### config.mk
export PLATFORM = ihp-sg13g2
export DESIGN_NAME = w5300_socket_scheduler
export DESIGN_NICKNAME = d
export VERILOG_FILES = /design/src/rtl/w5300_socket_scheduler.sv
export SDC_FILE = /design/constraint.sdc
export NUM_CORES = 1
export LEC_CHECK = 0
export BUFFER_PORTS_ARGS = -buffer_cell sg13g2_buf_2
export CAP_MARGIN = 20
export CORE_MARGIN = 20
export CORE_UTILIZATION = 46
export DETAILED_ROUTE_END_ITERATION = 10
export PLACE_DENSITY = 0.76
export SYNTH_ARGS = -nofsm -noshare
export SYNTH_HDL_FRONTEND = slang
export SYNTH_SLANG_ARGS = --single-unit
export TNS_END_PERCENT = 1
### constraint.sdc
create_clock -name clk -period 1.15 [get_ports clk]
set_input_delay 0.23 -clock clk [delete_from_list [all_inputs] [get_ports clk]]
set_output_delay 0.23 -clock clk [all_outputs]
set_load 0.01 [all_outputs]
### src/rtl/w5300_socket_scheduler.sv
// Bus owner for the W5300 driver: services socket interrupts (IR -> Sn_IR read/clear -> event)
// and arbitrates per-socket engines round-robin, guarded by a bus watchdog.
module w5300_socket_scheduler #(
  parameter int N_SOCKETS  = 4,
  parameter int CLK_FREQ   = 100,
  parameter int TIMEOUT_US = 60
) (
  input  logic                      clk,
  input  logic                      rst_n,
  input  logic                      init_done,
  input  logic                      int_n,
  output logic [10:0]               ctrl_addr,
  output logic [15:0]               ctrl_wr_data,
  input  logic [15:0]               ctrl_rd_data,
  input  logic                      ctrl_op_state,
  input  logic [N_SOCKETS-1:0]      eng_req,
  input  logic [N_SOCKETS-1:0]      eng_done,
  input  logic [N_SOCKETS*11-1:0]   eng_addr,
  input  logic [N_SOCKETS*16-1:0]   eng_wr_data,
  output logic [N_SOCKETS-1:0]      eng_grant,
  output logic                      sock_event_valid,
  output logic [2:0]                sock_event_idx,
  output logic [4:0]                sock_event_flags,
  output logic                      busy,
  output logic                      err,
  input  logic                      err_clr
);

  localparam int TIMEOUT = TIMEOUT_US * CLK_FREQ;

  localparam logic [2:0] S_WAIT_INIT = 3'd0;
  localparam logic [2:0] S_IDLE      = 3'd1;
  localparam logic [2:0] S_RD_IR     = 3'd2;
  localparam logic [2:0] S_RD_SNIR   = 3'd3;
  localparam logic [2:0] S_CLR_SNIR  = 3'd4;
  localparam logic [2:0] S_GRANT     = 3'd5;
  localparam logic [2:0] S_ERROR     = 3'd6;

  localparam logic [9:0] IDLE_REG = 10'h3fe;
  localparam logic [9:0] IR_REG   = 10'h002;

  logic [2:0]           state;
  logic [N_SOCKETS-1:0] pending;
  logic [2:0]           idx;
  logic [4:0]           flags;
  logic [2:0]           sel;
  logic [2:0]           rr;
  logic [31:0]          wd_cnt;

  logic [N_SOCKETS-1:0] gnt_vec;
  logic [N_SOCKETS-1:0] pending_left;
  logic [9:0]           snir_reg;
  logic [10:0]          sel_addr;
  logic [15:0]          sel_wr;
  logic                 done_hit;

  function automatic logic [2:0] lowest_bit(input logic [N_SOCKETS-1:0] v);
    lowest_bit = '0;
    for (int i = N_SOCKETS - 1; i >= 0; i--)
      if (v[i]) lowest_bit = 3'(i);
  endfunction

  // First requester at or above ptr, wrapping modulo N_SOCKETS.
  function automatic logic [2:0] rr_pick(input logic [N_SOCKETS-1:0] req, input logic [2:0] ptr);
    int j;
    rr_pick = ptr;
    for (int k = N_SOCKETS - 1; k >= 0; k--) begin
      j = int'(ptr) + k;
      if (j >= N_SOCKETS) j = j - N_SOCKETS;
      if (req[j]) rr_pick = 3'(j);
    end
  endfunction

  assign gnt_vec      = {{(N_SOCKETS-1){1'b0}}, 1'b1} << sel;
  assign pending_left = pending & ~({{(N_SOCKETS-1){1'b0}}, 1'b1} << idx);
  assign snir_reg     = 10'h206 + (10'(idx) << 6);
  assign done_hit     = (state == S_GRANT) && |(eng_done & gnt_vec);
  assign busy         = !(state == S_WAIT_INIT || state == S_IDLE);

  always_comb begin
    sel_addr = '0;
    sel_wr   = '0;
    for (int i = 0; i < N_SOCKETS; i++) begin
      if (sel == 3'(i)) begin
        sel_addr = eng_addr[11*i +: 11];
        sel_wr   = eng_wr_data[16*i +: 16];
      end
    end
  end

  always_comb begin
    ctrl_addr    = {1'b1, IDLE_REG};
    ctrl_wr_data = '0;
    eng_grant    = '0;
    case (state)
      S_RD_IR:    ctrl_addr = {1'b1, IR_REG};
      S_RD_SNIR:  ctrl_addr = {1'b1, snir_reg};
      S_CLR_SNIR: begin
        ctrl_addr    = {1'b0, snir_reg};
        ctrl_wr_data = {11'd0, flags};
      end
      S_GRANT: begin
        ctrl_addr    = sel_addr;
        ctrl_wr_data = sel_wr;
        eng_grant    = gnt_vec;
      end
      default: ;
    endcase
  end

  always_ff @(posedge clk or negedge rst_n) begin
    if (!rst_n) begin
      state            <= S_WAIT_INIT;
      pending          <= '0;
      idx              <= '0;
      flags            <= '0;
      sel              <= '0;
      rr               <= '0;
      wd_cnt           <= '0;
      err              <= 1'b0;
      sock_event_valid <= 1'b0;
      sock_event_idx   <= '0;
      sock_event_flags <= '0;
    end else begin
      sock_event_valid <= 1'b0;
      case (state)
        S_WAIT_INIT: if (init_done) state <= S_IDLE;
        S_IDLE: begin
          if (!int_n) begin
            state <= S_RD_IR;
          end else if (|eng_req) begin
            sel   <= rr_pick(eng_req, rr);
            state <= S_GRANT;
          end
        end
        S_RD_IR: begin
          if (ctrl_op_state) begin
            pending <= ctrl_rd_data[N_SOCKETS-1:0];
            idx     <= lowest_bit(ctrl_rd_data[N_SOCKETS-1:0]);
            state   <= (|ctrl_rd_data[N_SOCKETS-1:0]) ? S_RD_SNIR : S_IDLE;
          end
        end
        S_RD_SNIR: begin
          if (ctrl_op_state) begin
            flags <= ctrl_rd_data[4:0];
            state <= S_CLR_SNIR;
          end
        end
        S_CLR_SNIR: begin
          // The event is reported only once the clear-write has landed.
          if (ctrl_op_state) begin
            sock_event_valid <= 1'b1;
            sock_event_idx   <= idx;
            sock_event_flags <= flags;
            pending          <= pending_left;
            if (|pending_left) begin
              idx   <= lowest_bit(pending_left);
              state <= S_RD_SNIR;
            end else begin
              state <= int_n ? S_IDLE : S_RD_IR;
            end
          end
        end
        S_GRANT: begin
          if (done_hit) begin
            rr    <= (sel == 3'(N_SOCKETS - 1)) ? 3'd0 : sel + 3'd1;
            state <= S_IDLE;
          end
        end
        S_ERROR: begin
          if (err_clr) begin
            err   <= 1'b0;
            state <= S_WAIT_INIT;
          end
        end
        default: state <= S_WAIT_INIT;
      endcase

      // Watchdog overrides the FSM when a bus op or grant stalls.
      if (state == S_WAIT_INIT || state == S_IDLE || state == S_ERROR || ctrl_op_state || done_hit) begin
        wd_cnt <= '0;
      end else if (wd_cnt == 32'(TIMEOUT - 1)) begin
        wd_cnt <= '0;
        err    <= 1'b1;
        state  <= S_ERROR;
      end else begin
        wd_cnt <= wd_cnt + 32'd1;
      end
    end
  end

endmodule

==> run metrics <==
CTS tree built; clock-pin slew on the worst setup and hold paths 0.03 ns; die height 167.1 µm; Placement Cell Area 0.009560 mm²; Layout Cells excl Fill 768; die width 167.1 µm; DRT iter0 DRCs 296; crit path time final 1.485 ns; final slew viol count 0; vias in the first global route 4735; largest net degree at the start of global routing 17; hpwl dp 17210 µm; FMAX 0.6733 GHz; full die area 0.02792 mm²; register area 0.003005 mm²; r2r endpoint wd_cnt[30]$_DFF_PN0_; top post-synthesis cells by count dfrbpq_1 (61), a22oi_1 (55), nor2_1 (51); post-synthesis mux area share 6.911%; Setup Skew 0.008171 ns; DRC viols 0; Final setup violation count 53; r2r worst-path depth 6; WHS Endpoint flags[4]$_DFFE_PN0P_; path type of the worst setup path register to primary output; post-route ant nets 0; Max clock buf depth 2; final wirelength 21070 µm; Slew HR 89.15%; P_leak 0.3841 µW; maximum VDD drop 0.01836 V; reg2reg setup slack -0.15 ns; RR Startpoint wd_cnt[7]$_DFF_PN0_; TritonCTS buffer count 17; share of layout cells above drive strength 1 34.24%; final core utilization 67.97%; Syn Nets 643; total of fill cells in the finished design 756; RSZ-0062 raised after global routing true; Hold Path Depth 2; I/O pin count 180; Most used DFF post-synth dfrbpq_1; root buf cell buf_4; status finished with violations; worst-margin pin slew 0.2721 ns; row cnt 32; area of the multi-input gates 0.004023 mm²; Worst path slowest cell dfrbpq_2; xor and xnor area share after synthesis 4.689%; CP cell instances nor2b_2 -> and2_2 -> buf_8 -> buf_8 -> a22oi_1 -> a21oi_1 -> buf_2; syn avg cell area 14.72 µm²; PD cells 932.9 mW/mm²; Post-CTS Hold Buffers 0; max-fanout violation count 1; Tap Cells 0; Finished Cell Area 0.01042 mm²; CP endpoint kind primary output; GRT Overall Usage 10.06%; GP Congestion 0.6213; max_cap viols 0; Syn Inst Count 505; failing checks fanout limit, setup timing; Compound-Gate Fraction of Synth Area 18.73%; post-synthesis register bit count 61; initial cell density of the core 48.48%; Hold WS 0.09273 ns; wire length on Metal4 1216 µm; critical path's most frequent cell buf_8; CP arrival 1.26 ns; Vias/cell 6.186; total gr overflow 0; CP Max Fanout 7; share of the synthesized area in the top cell type 40.22%; hold crit path type primary input to register; Simple-Gate Fraction of Synth Area 22.52%; sequential area share after synthesis 40.22%; count leader, synth dfrbpq_1; synth unique cells 31; Worst Hold Launch ctrl_rd_data[4]; ANT cells 0; dominant cells by area after synthesis dfrbpq_1 (40%), a22oi_1 (8.0%), mux2_1 (5.4%), a21oi_1 (5.3%), nor2_1 (5.0%); Worst-Skew Late Latency 0.33 ns; Final period util 129.2%; Metal2 wire length 11010 µm; first-pass GRT wire length 32260 µm; Post-Syn Area 0.007432 mm²; largest area contributor in the netlist dfrbpq_1; Routed Metal3 length 8839 µm; I/O Buffers 167; Final WS setup -0.3353 ns; Post-layout nets 893; final hold vios 0; largest family of logic cells by synthesized area simple AND/OR/NAND/NOR gates; placed insts 733; type of origin of the critical path register; max incr delay on CP 0.20 ns; initial antenna violation count 0; Req. time, crit path 0.92 ns; Ys Warns 1; Core Region 0.01533 mm²; Clock Sinks 61; DR WL/cell 27.44 µm; CTS HTree Levels 4; setup TNS -10.51 ns; vias 4751; Area growth, synth to finish 40.19%; drt pass-1 iters 4
==> metal layers <==
layer / vias to the layer above / part of all wire, % / track usage, %
Metal2: 2207 / 52 / 25.87
Metal1: 2348 / - / -
Metal3: 192 / 42 / 15.16
Metal5: - / 0.033 / 0
Metal4: 4 / 5.8 / 0.5774
==> registers in the layout, summed over array words and instances, names as in the netlist, 2 cells and up <==
name,count
wd_cnt,32
flags,5
sock_event_flags,5
pending,4
rr,3
sel,3
state,3
idx,2
sock_event_idx,2
==> area by class of cell <==
class	count	share of cell area, %
Sequential cell	61	28.84
Inverter	30	1.567
Multi-Input combinational cell	368	38.61
Timing Repair Buffer	276	26.16
Clock inverter	3	0.1567
Clock buffer	29	4.598
Tie cell	1	0.06966
==> per-stage QoR <==
stage | worst slack, ns | power, µW
2_1_floorplan | -0.03383 | 5871
3_3_place_gp | -0.08484 | 7165
3_5_place_dp | -0.1705 | 7292
4_1_cts | -0.3518 | 9603
5_1_grt | -0.4114 | 10190
6_report | -0.3353 | 9720
==> kinds of logic (layout without fill, tap and decap cells) <==
logic type,count (synthesis),count (layout)
compound gates,138,138
xor+xnor,24,24
buf+inv,75,338
flops,61,61
mux,25,25
other cells,1,1
simple gates,181,181
==> cells in the final DEF (no fill, tap or decap), types with 7 or more instances in the layout <==
cell type  count
xnor2_1        9
a22oi_1       55
buf_2        185
buf_8         30
nor2_1        47
nand2b_1      11
nor4_1         8
o21ai_1       29
or2_1         13
and2_1         8
inv_1         33
nand2_1       21
nand3_1        9
nand4_1       14
a21oi_2        8
a21o_1         9
buf_4          7
nor3_1         9
buf_1         80
dfrbpq_1      52
dfrbpq_2       9
a21oi_1       35
xor2_1        15
mux2_1        22
==> report_power, final <==
group | internal, µW | total, µW | switching [µW]
Sequential | 3530 | 3850 | 322
Combinational | 2150 | 4050 | 1900
Clock | 1170 | 1820 | 645
Total | 6850 | 9720 | 2870
==> critical path: cells and delay by family, from the launching register on <==
family / cells / cell delay, ns
buffers and inverters: 3 / 0.28
flip-flops: 1 / 0.20
AO/OA/AOI/OAI: 2 / 0.18
AND/OR/NAND/NOR: 2 / 0.26
==> how the worst max path moves through the flow <==
stage	start	endpoint	slack, ns
floorplan	wd_cnt[2]$_DFF_PN0_	wd_cnt[30]$_DFF_PN0_	-0.03
global placement	wd_cnt[3]$_DFF_PN0_	wd_cnt[23]$_DFF_PN0_	-0.08
detailed placement	wd_cnt[7]$_DFF_PN0_	wd_cnt[30]$_DFF_PN0_	-0.17
CTS	sel[1]$_DFFE_PN0P_	ctrl_addr[3]	-0.35
global route	sel[1]$_DFFE_PN0P_	ctrl_wr_data[6]	-0.41
finish	sel[1]$_DFFE_PN0P_	ctrl_wr_data[11]	-0.34
==> repair_timing <==
action                                  CTS  global route
pin swaps                                49            22
gates resized for setup                  41            18
setup buffers                             2             1
endpoints found under the setup margin   60            76
gates cloned                              0             0
Power figures use the tool's default switching activity.
